<file path="src/rtl/berger_b1_faulty_memory_pkg.sv">
// Shared constants and the stored-word layout for the Berger B1 memory.
// A stored word is {check, data}, with check = number of ones in data.
package berger_b1_faulty_memory_pkg;

  localparam int DATA_W  = 8;
  localparam int ADDR_W  = 4;
  localparam int CHECK_W = $clog2(DATA_W + 1);
  localparam int DEPTH   = 2 ** ADDR_W;
  localparam int WORD_W  = DATA_W + CHECK_W;

  // Packed so that check lands in the upper bits: [11:8] check, [7:0] data.
  typedef struct packed {
    logic [CHECK_W-1:0] check;
    logic [DATA_W-1:0]  data;
  } word_t;

endpackage

</file>
<file path="src/rtl/berger_ones_counter.sv">
// Population count of a WIDTH-bit vector.
// Ports:
//   bits  - input vector
//   count - number of bits set in 'bits'
module berger_ones_counter #(
  parameter int WIDTH = 8,
  parameter int CNT_W = $clog2(WIDTH + 1)
) (
  input  logic [WIDTH-1:0] bits,
  output logic [CNT_W-1:0] count
);

  always_comb begin
    count = '0;
    for (int i = 0; i < WIDTH; i++) begin
      count = count + CNT_W'(bits[i]);
    end
  end

endmodule

</file>
<file path="src/rtl/berger_b1_faulty_memory.sv">
// 16-word register-file memory storing each byte with its Berger B1 check
// (the ones count of the data). The read path can be corrupted by a
// unidirectional fault mask; the check is recomputed over the faulted data
// and compared with the faulted stored check.
// Ports:
//   clk                       - clock, writes on rising edge
//   rst                       - asynchronous active-low reset, clears memory
//   input_data                - write data
//   input_addr                - shared read/write address
//   wr_en                     - write strobe
//   unidirectional_fault_mask - bit positions of the read word to corrupt
//   fault_enable              - apply the mask when high
//   fault_zero_to_one         - 0: masked bits forced to 0, 1: forced to 1
//   output_data               - data field of the faulted read word
//   one_to_zero_error         - recomputed check differs from stored check
module berger_b1_faulty_memory
  import berger_b1_faulty_memory_pkg::*;
(
  input  logic              clk,
  input  logic              rst,
  input  logic [DATA_W-1:0] input_data,
  input  logic [ADDR_W-1:0] input_addr,
  input  logic              wr_en,
  input  logic [WORD_W-1:0] unidirectional_fault_mask,
  input  logic              fault_enable,
  input  logic              fault_zero_to_one,
  output logic [DATA_W-1:0] output_data,
  output logic              one_to_zero_error
);

  word_t              mem_reg [DEPTH];
  word_t              write_word;
  word_t              raw_word;
  word_t              faulted_word;
  logic [CHECK_W-1:0] write_check;
  logic [CHECK_W-1:0] read_check;

  // Encoder on the write side.
  berger_ones_counter #(
    .WIDTH (DATA_W),
    .CNT_W (CHECK_W)
  ) u_write_counter (
    .bits  (input_data),
    .count (write_check)
  );

  assign write_word = '{check: write_check, data: input_data};

  // Asynchronous clear is required here, so the array is held in flops
  // rather than block RAM.
  always_ff @(posedge clk or negedge rst) begin
    if (!rst) begin
      for (int i = 0; i < DEPTH; i++) begin
        mem_reg[i] <= '0;
      end
    end else if (wr_en) begin
      mem_reg[input_addr] <= write_word;
    end
  end

  // Zero-latency read with fault injection applied to the whole word,
  // check field included.
  always_comb begin
    raw_word     = mem_reg[input_addr];
    faulted_word = raw_word;
    if (fault_enable) begin
      if (fault_zero_to_one) begin
        faulted_word = raw_word | unidirectional_fault_mask;
      end else begin
        faulted_word = raw_word & ~unidirectional_fault_mask;
      end
    end
  end

  // Checker on the read side, over the faulted data.
  berger_ones_counter #(
    .WIDTH (DATA_W),
    .CNT_W (CHECK_W)
  ) u_read_counter (
    .bits  (faulted_word.data),
    .count (read_check)
  );

  // No correction: data is passed through as faulted. A 1->0 fault that
  // drops data ones and stored check to the same value is undetectable.
  assign output_data       = faulted_word.data;
  assign one_to_zero_error = (read_check != faulted_word.check);

endmodule

</file>
<file path="config.mk">
export PLATFORM = ihp-sg13g2
export DESIGN_NAME = berger_b1_faulty_memory
export DESIGN_NICKNAME = d
export VERILOG_FILES = /design/src/rtl/berger_b1_faulty_memory_pkg.sv /design/src/rtl/berger_ones_counter.sv /design/src/rtl/berger_b1_faulty_memory.sv
export SDC_FILE = /design/constraint.sdc
export NUM_CORES = 1
export LEC_CHECK = 0
export ABC_AREA = 1
export BUFFER_PORTS_ARGS = -buffer_cell sg13g2_buf_2
export CAP_MARGIN = 10
export CORE_MARGIN = 24
export CORE_UTILIZATION = 30
export CTS_BUF_LIST = sg13g2_buf_4 sg13g2_buf_8
export DETAILED_ROUTE_END_ITERATION = 12
export SYNTH_ARGS = -nofsm -noshare
export SYNTH_HDL_FRONTEND = slang
export SYNTH_HIERARCHICAL = 1
export SYNTH_SLANG_ARGS = --single-unit
</file>
<file path="constraint.sdc">
create_clock -name clk -period 2.1 [get_ports clk]
set_input_delay 0.105 -clock clk [delete_from_list [all_inputs] [get_ports clk]]
set_output_delay 0.105 -clock clk [all_outputs]
set_load 0.03 [all_outputs]
</file>
Yosys cells after proc, flatten, opt, wreduce, memory -nomap -nowiden:

Cells that the tools add are included.

* memories: 0
* bits of input ports: 29
* logic and storage cells: 62
* register bits after elaboration: 192
* memory bits (writable): 0
* latch bits: 0
* ROM bits: 0
* output and inout bits: 9

* $lt $le $gt $ge: 2
* bitwise operators: 4
* equal/unequal tests: 1
* shift operators: 0
* div/mod/pow operators: 0
* add/subtract/negate cells: 14
* $mul: 0
* reductions and logical operators: 1
* mux-type cells: 8

Operator list (number)
* 192-bit bitwise mux: 1
* 12-bit 2-to-1 mux: 5
* 4-bit by 1-bit adder with 4-bit output: 12
* 12-bit binary-select mux with 4-bit select: 1
* 12-bit demux with 4-bit select: 1
* 12-bit AND: 1
* 12-bit inverter: 1
* 12-bit bitwise OR: 1
* 5-bit greater-or-equal comparator, second input constant: 1
* 5-bit by 1-bit less-than comparator with 1-bit output, second input constant: 1
* 4-bit inverter with 5-bit output: 1
* 1-bit by 1-bit adder with 2-bit output: 2
* 4-bit != test: 1
* 1-bit logical AND: 1

Logic depth before layout (Yosys ltp):

Gate-level depths: netlist of the first run.

* depth after elaboration: 15
* depth in mapped cells: 27
* depth with buffers taken out: 23

By module:

The synthesis of the first run kept the hierarchy.

Modules (own cells, without submodules)
* berger_b1_faulty_memory: sequential area each 9405.8 um^2, instances 1, cells each 992, area each 17043.5 um^2
* berger_ones_counter: sequential area each 0.0 um^2, instances 2, cells each 40, area each 368.3 um^2

Worst setup path after synthesis of the first run:

No wires, ideal clock.

* path kind: input to output
* start: input input_addr[0]
* end: output one_to_zero_error
* path buffers: 4
* setup slack: -122 ps
* cell stages on the path: 23
* data required time: 1995 ps
* data arrival time: 2117 ps
* path through: buf_16 -> inv_8 -> nor2_2 -> buf_8 -> buf_16 -> buf_2 -> a22oi_1 -> a21oi_1 -> nor3_1 -> a22oi_1 -> nand2_2 -> nand3_1 -> nand3_1 -> inv_1 -> a21oi_2 -> xnor2_1 -> nand3_1 -> nand2_1 -> inv_1 -> nor3_2 -> nor2_2 -> nor2_2 -> nand2_2

* elaborated cells on any way between the ends: 16
* those cells by class: add/sub: 7; eq/ne: 1; mux: 5; bitwise: 3

RTL lines
* start, declared: RTL line berger_b1_faulty_memory.sv:22 `input logic [ADDR_W-1:0] input_addr,`
* 4-bit inverter with 5-bit output (not written as such) (*): RTL line berger_b1_faulty_memory.sv:64 `raw_word = mem_reg[input_addr];`
* 12-bit binary-select mux with 4-bit select (*): RTL line berger_b1_faulty_memory.sv:64
* 12-bit 2-to-1 mux (not written as such) (*) (2 in a row): RTL line berger_b1_faulty_memory.sv:64
* 12-bit AND or 12-bit bitwise OR (tied branches): RTL line berger_b1_faulty_memory.sv:70, berger_b1_faulty_memory.sv:68
* 12-bit 2-to-1 mux: RTL line berger_b1_faulty_memory.sv:67 `if (fault_zero_to_one) begin`
* 12-bit 2-to-1 mux (*): RTL line berger_b1_faulty_memory.sv:66 `if (fault_enable) begin`
* named net output_data[4]: RTL line berger_b1_faulty_memory.sv:27 `output logic [DATA_W-1:0] output_data,`
* 4-bit by 1-bit adder with 4-bit output (*) (4 in a row): RTL line berger_ones_counter.sv:16 `count = count + CNT_W'(bits[i]);`
* named net read_check[2]: RTL line berger_b1_faulty_memory.sv:36 `logic [CHECK_W-1:0] read_check;`
* 4-bit != test (*): RTL line berger_b1_faulty_memory.sv:87 `assign one_to_zero_error = (read_check != faulted_word.check);`
* end, declared: RTL line berger_b1_faulty_memory.sv:28 `output logic one_to_zero_error`

The timed path passes the listed nets; every way through them passes the cells marked *. The select of a mux whose other input is x is not followed.

Worst setup path in the final report of the first run:

* start: register mem_reg[3] (netlist name)
* end: output one_to_zero_error

* longest elaborated chain between the ends: 12
* elaborated cells on any way between the ends: 13
* those cells by class: add/sub: 5; eq/ne: 1; mux: 5; bitwise: 2

RTL lines
* start, declared: RTL line berger_b1_faulty_memory.sv:31 `word_t mem_reg [DEPTH];`
* start signal, assigned by index: RTL line berger_b1_faulty_memory.sv:57 `mem_reg[input_addr] <= write_word;`
* 12-bit binary-select mux with 4-bit select (*): RTL line berger_b1_faulty_memory.sv:64
* 12-bit 2-to-1 mux (not written as such) (*) (2 in a row): RTL line berger_b1_faulty_memory.sv:64
* 12-bit AND or 12-bit bitwise OR (tied branches): RTL line berger_b1_faulty_memory.sv:70, berger_b1_faulty_memory.sv:68
* 12-bit 2-to-1 mux: RTL line berger_b1_faulty_memory.sv:67
* 12-bit 2-to-1 mux (*): RTL line berger_b1_faulty_memory.sv:66
* 4-bit by 1-bit adder with 4-bit output (*) (5 in a row): RTL line berger_ones_counter.sv:16
* named net read_check[1]: RTL line berger_b1_faulty_memory.sv:36
* 4-bit != test (*): RTL line berger_b1_faulty_memory.sv:87

Marks and branches as above.

==> PnR_summary.wiki, run 1 <==
{| class="wikitable"
! Metric !! Value
|-
| Count of final max-slew check failures || 0
|-
| Post-route clock skew || 0 ps
|-
| Die Span X || 291 µm
|-
| Synth top area cells || sg13g2_dfrbpq_1 (53%), sg13g2_nand2_1 (8.2%), sg13g2_o21ai_1 (6.1%)
|-
| CP Max Fanout || 3
|-
| Worst stage delay on the critical path || 180 ps
|-
| Net count after synthesis || 1101
|-
| Die height || 291 µm
|-
| Commonest non-fill, non-tap cell in the layout || sg13g2_nand2_1
|-
| Internal power of the cells || 8.37 mW
|-
| Top cell type's share of synthesized area || 52.9%
|-
| Yosys top cell by area || sg13g2_dfrbpq_1
|-
| Sequential group share of total power || 59.2%
|-
| Buffers plus inverters on the worst setup path || 5
|-
| Critical path endpoint category || output pin
|-
| CP Cell Sequence || a22oi_1 -> a21oi_1 -> nor4_1 -> buf_2 -> a21oi_2 -> inv_2 -> nand2_2 -> nand3_1 -> nand3_1 -> a21oi_2 -> xnor2_1 -> buf_1 -> xor2_1 -> inv_1 -> nand3_1 -> nand2_2 -> nor2_2 -> nand2_2 -> buf_8
|-
| Final standard cell count with taps included and fillers excluded || 1294
|-
| Highest achievable clock rate || 0.417 GHz
|-
| First-pass iteration count of the detailed router || 5
|-
| Data arrival time of the critical path || 2300 ps
|-
| Total global routing overflow || 0
|-
| Failing checks || max-fanout violations, negative setup slack
|-
| Flip-flop count of the largest register after layout || 192
|-
| Synthesis-to-finish area growth || 12.9%
|-
| Area after detailed placement || 18800 µm²
|-
| Routed wirelength normalized by instance count || 31.0 µm
|-
| Sequential cell area fraction in the yosys report || 52.9%
|-
| Synthesized area per cell || 16.6 µm²
|-
| Path type of the worst min-delay path || input pin to register
|-
| Bufs on Longest Clock Path || 3
|-
| Switching component of the power || 2.28 mW
|-
| DP Worst Slack || -391 ps
|-
| Avg Vias per Cell || 6.48
|-
| Count of routing violations after the opening detailed-route iteration || 400
|-
| Startpoint types || register
|-
| TritonCTS clock tree || built
|-
| Count of cell types in the netlist || 28
|-
| CTS buffer count || 49
|-
| Number of primary I/O pins || 38
|-
| CP Data Required Time || 2000 ps
|-
| Max stage delay cell, worst path || sg13g2_dfrbpq_1
|-
| Number of routed nets with antenna violations || 0
|-
| Netlist Area Pre-Place || 17800 µm²
|-
| Switch share || 21.4%
|-
| Clock net sink count || 192
|-
| Power share of the combinational group || 15.0%
|-
| Unrepaired setup endpoints after global routing || yes
|-
| Total core area || 58000 µm²
|-
| Number of max-cap violations || 0
|-
| Overall die area || 85000 µm²
|-
| Number of global-route vias before repair || 8698
|-
| Worst Tran Pin Value || 288 ps
|-
| Cells after DPL || 1235
|-
| Starting density of the core || 30.7%
|-
| Final-layout worst hold slack || 63.2 ps
|-
| Run status || finished, violations left
|-
| Total Wirelength || 40200 µm
|-
| Kind of cell adding the most delay to the critical path || simple AND/OR/NAND/NOR gates
|-
| Clock period minus final worst setup slack || 2400 ps
|-
| Nets || 1325
|-
| Root cell of the clock tree || sg13g2_buf_8
|-
| Final Instance Area || 20100 µm²
|-
| Placer's final routability congestion estimate || 0.481
|-
| Crit Path Category || register to output pin
|-
| Final cycle utilization of the critical path || 114%
|-
| Number of antenna diodes || 0
|-
| Clock insertion delay at the later pin of the skew report || 310 ps
|-
| # setup viols final || 1
|-
| Max-fanout violation count || 1
|-
| CTS clk-pin slew, worst paths || 30 ps
|-
| Final HPWL DP || 30700 µm
|-
| Leakage power of the design || 2480 nW
|-
| # DRC || 0
|-
| Maximum level of the CTS H-tree || 5
|-
| Min setup slack post-route || -301 ps
|-
| Normalized max-slew margin || 88.5%
|-
| Fraction of layout instances using a drive strength above 1 || 20.9%
|-
| Yosys warning count || 5
|-
| Number of cell rows || 63
|-
| Tapcells inserted || 0
|-
| Most frequent cells in the layout || sg13g2_nand2_1 (201), sg13g2_dfrbpq_1 (192), sg13g2_buf_1 (172), sg13g2_o21ai_1 (120), sg13g2_nor2_1 (85)
|-
| Maximum vdd drop || 0.0127 V
|-
| Clk pwr share || 25.8%
|-
| Buffers added on ports || 37
|-
| First-pass GRT wire length || 61100 µm
|-
| Initial antenna violation count || 0
|-
| Power per Cell Area || 531 nW/µm²
|-
| DR vias || 8390
|-
| Final hold violation count || 0
|-
| Cells after Synth || 1072
|-
| All-layer global routing usage || 6.22%
|-
| Number of synthesized register bits || 192
|-
| Total power draw || 10.7 mW
|-
| Maximum number of pins on one net before global-route repair || 17
|}
[metrics by stage]
stage | setup TNS, ps | utilization [%]
finish | -301 | 34.6
global route | -452 | 34.6
CTS | -261 | 34.6
detailed placement | -391 | 32.4
global placement | -362 | 32.4
floorplan | -49.6 | -
[tightest hold or removal path: stages]
cell	delay (ps)
sg13g2_buf_2	70
sg13g2_inv_1	80
sg13g2_o21ai_1	80
[per-layer routing]
layer,wire [µm],GRT usage [%],vias up
Metal5,16,0,-
Metal3,18700,10.6,175
Metal2,20100,14.4,3999
Metal1,-,-,4214
Metal4,1310,0.292,2
[cells by family (layout without fill, tap and decap cells)]
family,after synthesis,count (layout),synth area share [%]
buffers and inverters,118,340,7.78
XOR/XNOR,10,10,0.816
AO/OA/AOI/OAI,309,309,17.7
AND/OR/NAND/NOR,443,443,20.8
flip-flops,192,192,52.9
[path summary, 6_finish.rpt]
check | cells past startpoint | to | startpoint | slack, ps
setup reg to reg | 3 | mem_reg[3]$_DFFE_PN0P_ | mem_reg[3]$_DFFE_PN0P_ | 1610
max in group asynchronous | 4 | mem_reg[173]$_DFFE_PN0P_ | rst | 1270
setup / recovery | 19 | one_to_zero_error | mem_reg[3]$_DFFE_PN0P_ | -300
hold reg to reg | 2 | mem_reg[176]$_DFFE_PN0P_ | mem_reg[176]$_DFFE_PN0P_ | 290
hold / removal | 3 | mem_reg[86]$_DFFE_PN0P_ | input_data[2] | 60
min in group asynchronous | 1 | mem_reg[160]$_DFFE_PN0P_ | rst | 70
[synthesized netlist by cell type]
cell,n
sg13g2_nand2_1,201
sg13g2_dfrbpq_1,192
sg13g2_o21ai_1,120
sg13g2_nor2_1,86
sg13g2_a21oi_1,78
sg13g2_a22oi_1,73
sg13g2_nand2_2,48
sg13g2_nand3_1,40
sg13g2_nor2_2,39
sg13g2_a21oi_2,38
sg13g2_inv_1,37
sg13g2_buf_2,23
sg13g2_buf_1,16
sg13g2_buf_8,16
sg13g2_buf_4,14
sg13g2_xnor2_1,8
sg13g2_nor2b_1,6
sg13g2_nor2b_2,6
sg13g2_buf_16,4
sg13g2_inv_4,4
sg13g2_nand2b_1,4
sg13g2_nor3_1,4
sg13g2_nor4_1,4
sg13g2_nor3_2,3
sg13g2_inv_2,2
sg13g2_inv_8,2
sg13g2_or2_1,2
sg13g2_xor2_1,2
[what timing repair did]
item                                    4_1_cts  5_1_grt
hold endpoints to repair                      2        0
setup buffers                                 9        0
resized for setup                             8        0
pin swaps                                    19        0
hold buffers                                  2        0
endpoints found under the setup margin        1        1
[power by group through the flow]
stage / clock network [mW] / registers [mW] / logic (mW)
after floorplan: 0 / 6.25 / 1.08
after global placement: 0 / 6.34 / 1.49
after detailed placement: 0 / 6.34 / 1.54
after CTS: 2.76 / 6.31 / 1.58
after global routing: 2.90 / 6.37 / 1.77
final: 2.75 / 6.31 / 1.59
[layout make-up]
cell class / instances / area [µm²]
sequential: 192 / 9410
clock buffer: 49 / 1160
timing repair buffer: 246 / 2180
inverter: 45 / 298
fill: 3735 / 37900
multi-input combinational: 762 / 7030
(Power assumes the default switching activity.)
==> inputs of run 2 (changes only) <==
clock period = 2.4 ns   (was 2.1 ns; I/O delays follow)
==> run 2 against run 1 <==
  * The flow finishes with violations (max-fanout violations)
  * Design area increased by 0.73%
  * Final cell count increased by 0.54%
  * Core utilization increased by 0.25 points
  * Clock power decreased by 12%
  * Critical path depth increased by 4
  * Via count increased by 2.5%
  * Flip-flop and latch count unchanged
  * Hold slack got worse by 36 ps
  * Count of clock-buffer cells in the layout unchanged
  * Critical path type is now input pin to output pin
  * Highest routed layer unchanged
==> PnR_summary.wiki, run 2 (synthesized netlist as in run 1, its figures left out) <==
{| class="wikitable"
! Metric !! Value
|-
| Run status || finished, violations left
|-
| Failing checks || max-fanout violations
|-
| Leakage power of the design || 2470 nW (-0.45%)
|-
| Number of antenna diodes || 0 (unchanged)
|-
| Maximum vdd drop || 0.00584 V (-54%)
|-
| Worst stage delay on the critical path || 170 ps (about the same)
|-
| Total Wirelength || 41600 µm (+3.5%)
|-
| Tapcells inserted || 0 (unchanged)
|-
| Final hold violation count || 0 (unchanged)
|-
| Normalized max-slew margin || 82.0% (-6.5 points)
|-
| Post-route clock skew || 0 ps (unchanged)
|-
| Number of primary I/O pins || 38 (unchanged)
|-
| Max-fanout violation count || 1 (unchanged)
|-
| Hold_buf cts || 0 (-2)
|-
| Die height || 291 µm (unchanged)
|-
| Data arrival time of the critical path || 2260 ps (-40 ps)
|-
| Critical path endpoint category || output pin
|-
| Unrepaired setup endpoints after global routing || yes
|-
| Number of max-cap violations || 0 (unchanged)
|-
| Final HPWL DP || 31600 µm (+2.9%)
|-
| Buffers added on ports || 37 (unchanged)
|-
| TritonCTS clock tree || built
|-
| Total core area || 58000 µm² (unchanged)
|-
| # setup viols final || 0 (-1)
|-
| Number of routed nets with antenna violations || 0 (unchanged)
|-
| Clock net sink count || 192 (unchanged)
|-
| CTS clk-pin slew, worst paths || 30 ps (about the same)
|-
| Starting density of the core || 30.7% (unchanged)
|-
| Commonest non-fill, non-tap cell in the layout || sg13g2_nand2_1
|-
| Path type of the worst min-delay path || input pin to register
|-
| Count of routing violations after the opening detailed-route iteration || 573 (+43%)
|-
| CP Data Required Time || 2280 ps (+280 ps)
|-
| Maximum number of pins on one net before global-route repair || 17 (unchanged)
|-
| Number of cell rows || 63 (unchanged)
|-
| Highest achievable clock rate || 0.420 GHz
|-
| Final standard cell count with taps included and fillers excluded || 1301 (+0.54%)
|-
| # DRC || 0 (unchanged)
|-
| CP Max Fanout || 6 (+3)
|-
| Routed wirelength normalized by instance count || 32.0 µm (+3.0%)
|-
| Worst Tran Pin Value || 452 ps (+164 ps)
|-
| Max stage delay cell, worst path || sg13g2_nor2_2
|-
| Number of global-route vias before repair || 8593 (-1.2%)
|-
| Overall die area || 85000 µm² (unchanged)
|-
| Crit Path Category || input pin to output pin
|-
| Synthesis-to-finish area growth || 13.7%
|-
| Placer's final routability congestion estimate || 0.468 (-2.7%)
|-
| Total power draw || 9.39 mW (-12%)
|-
| Count of final max-slew check failures || 0 (unchanged)
|-
| Nets || 1332 (+0.53%)
|-
| Startpoint types || input pin
|-
| Maximum level of the CTS H-tree || 5 (unchanged)
|-
| First-pass GRT wire length || 62700 µm (+2.6%)
|-
| Bufs on Longest Clock Path || 3 (unchanged)
|-
| CTS buffer count || 49 (unchanged)
|-
| First-pass iteration count of the detailed router || 5 (unchanged)
|-
| Clock insertion delay at the later pin of the skew report || 310 ps (about the same)
|-
| Area after detailed placement || 18600 µm² (-0.64%)
|-
| Cells after DPL || 1219 (-1.3%)
|-
| Final Instance Area || 20200 µm² (+0.73%)
|-
| Most frequent cells in the layout || sg13g2_nand2_1 (199), sg13g2_dfrbpq_1 (189), sg13g2_buf_1 (185), sg13g2_o21ai_1 (120), sg13g2_nor2_1 (85)
|-
| Initial antenna violation count || 0 (unchanged)
|-
| DR vias || 8598 (+2.5%)
|-
| Fraction of layout instances using a drive strength above 1 || 21.4% (+0.58 points)
|-
| Total global routing overflow || 0 (unchanged)
|-
| Power per Cell Area || 464 nW/µm² (-13%)
|-
| Root cell of the clock tree || sg13g2_buf_8
|-
| Flip-flop count of the largest register after layout || 192 (unchanged)
|-
| CP Cell Sequence || buf_4 -> nor2_2 -> buf_8 -> buf_2 -> a22oi_1 -> a21oi_1 -> nor3_2 -> a22oi_1 -> buf_8 -> nand2_2 -> nand3_1 -> nand2_1 -> xnor2_1 -> xnor2_1 -> buf_2 -> buf_1 -> xor2_1 -> inv_1 -> nand3_1 -> nand2_2 -> nor2_2 -> nand2_2 -> buf_8
|-
| Clock period minus final worst setup slack || 2380 ps
|-
| Final cycle utilization of the critical path || 99.3%
|-
| All-layer global routing usage || 6.45% (+0.22 points)
|-
| Die Span X || 291 µm (unchanged)
|-
| Avg Vias per Cell || 6.61 (+1.9%)
|}
-- run 2: changes by cell type in the layout (fill, tap and decap cells not counted), sizes merged --
cell / change
dlygate4sd3: -2
buf: +9
-- run 2: where the power goes --
group	internal [mW]	total (mW)	switching (mW)
clock	1.50	2.41	0.908
sequential	5.26	5.53	0.265
combinational	0.599	1.46	0.857
-- run 2: worst max-delay path: cells and delay by family --
kind	cells	cell delay, ps
buffers and inverters	8	750
AND/OR/NAND/NOR	9	700
XOR/XNOR	3	380
AO/OA/AOI/OAI	3	300
-- run 2: final timing paths --
kind	from	endpoint	slack, ps	cells past startpoint
max	input_addr[1]	one_to_zero_error	20	23
max in group asynchronous	rst	mem_reg[162]$_DFFE_PN0P_	1530	4
min	input_data[7]	mem_reg[103]$_DFFE_PN0P_	30	3
min in group asynchronous	rst	mem_reg[92]$_DFFE_PN0P_	200	2
max reg2reg	mem_reg[55]$_DFFE_PN0P_	mem_reg[55]$_DFFE_PN0P_	1950	2
min reg2reg	mem_reg[10]$_DFFE_PN0P_	mem_reg[10]$_DFFE_PN0P_	290	2
-- run 2: what timing repair did --
action	CTS	global route
setup endpoints to repair	1	2
pin swaps	5	29
hold endpoints to repair	0	0
resized for setup	1	31
setup buffers	21	14
-- run 2: metrics by stage --
step           setup TNS (ps)  hold WS [ps]  util (%)  setup WS [ps]
2_1_floorplan               0           217         -            148
6_report                    0          26.9      34.9           16.5
3_5_place_dp             -119           282      32.2           -119
4_1_cts                     0          11.9      34.4           1.57
5_1_grt                  -166          21.8      34.9           -166
3_3_place_gp            -58.4           278      32.2          -58.4
-- run 2: final cells by class --
cell class                 instances  area (µm²)
fill                            3747       37700
sequential                       192        9410
inverter                          45         298
multi-input combinational        762        7090
timing repair buffer             253        2270
clock buffer                      49        1160
-- run 2: metal layers --
metal   global-route usage, %  vias to the layer above  wire length [µm]
Metal5                 0.0324                        -                88
Metal4                  0.156                        6              2400
Metal3                   10.5                      279             18300
Metal2                   15.6                     4083             20800
Metal1                      -                     4230                 -
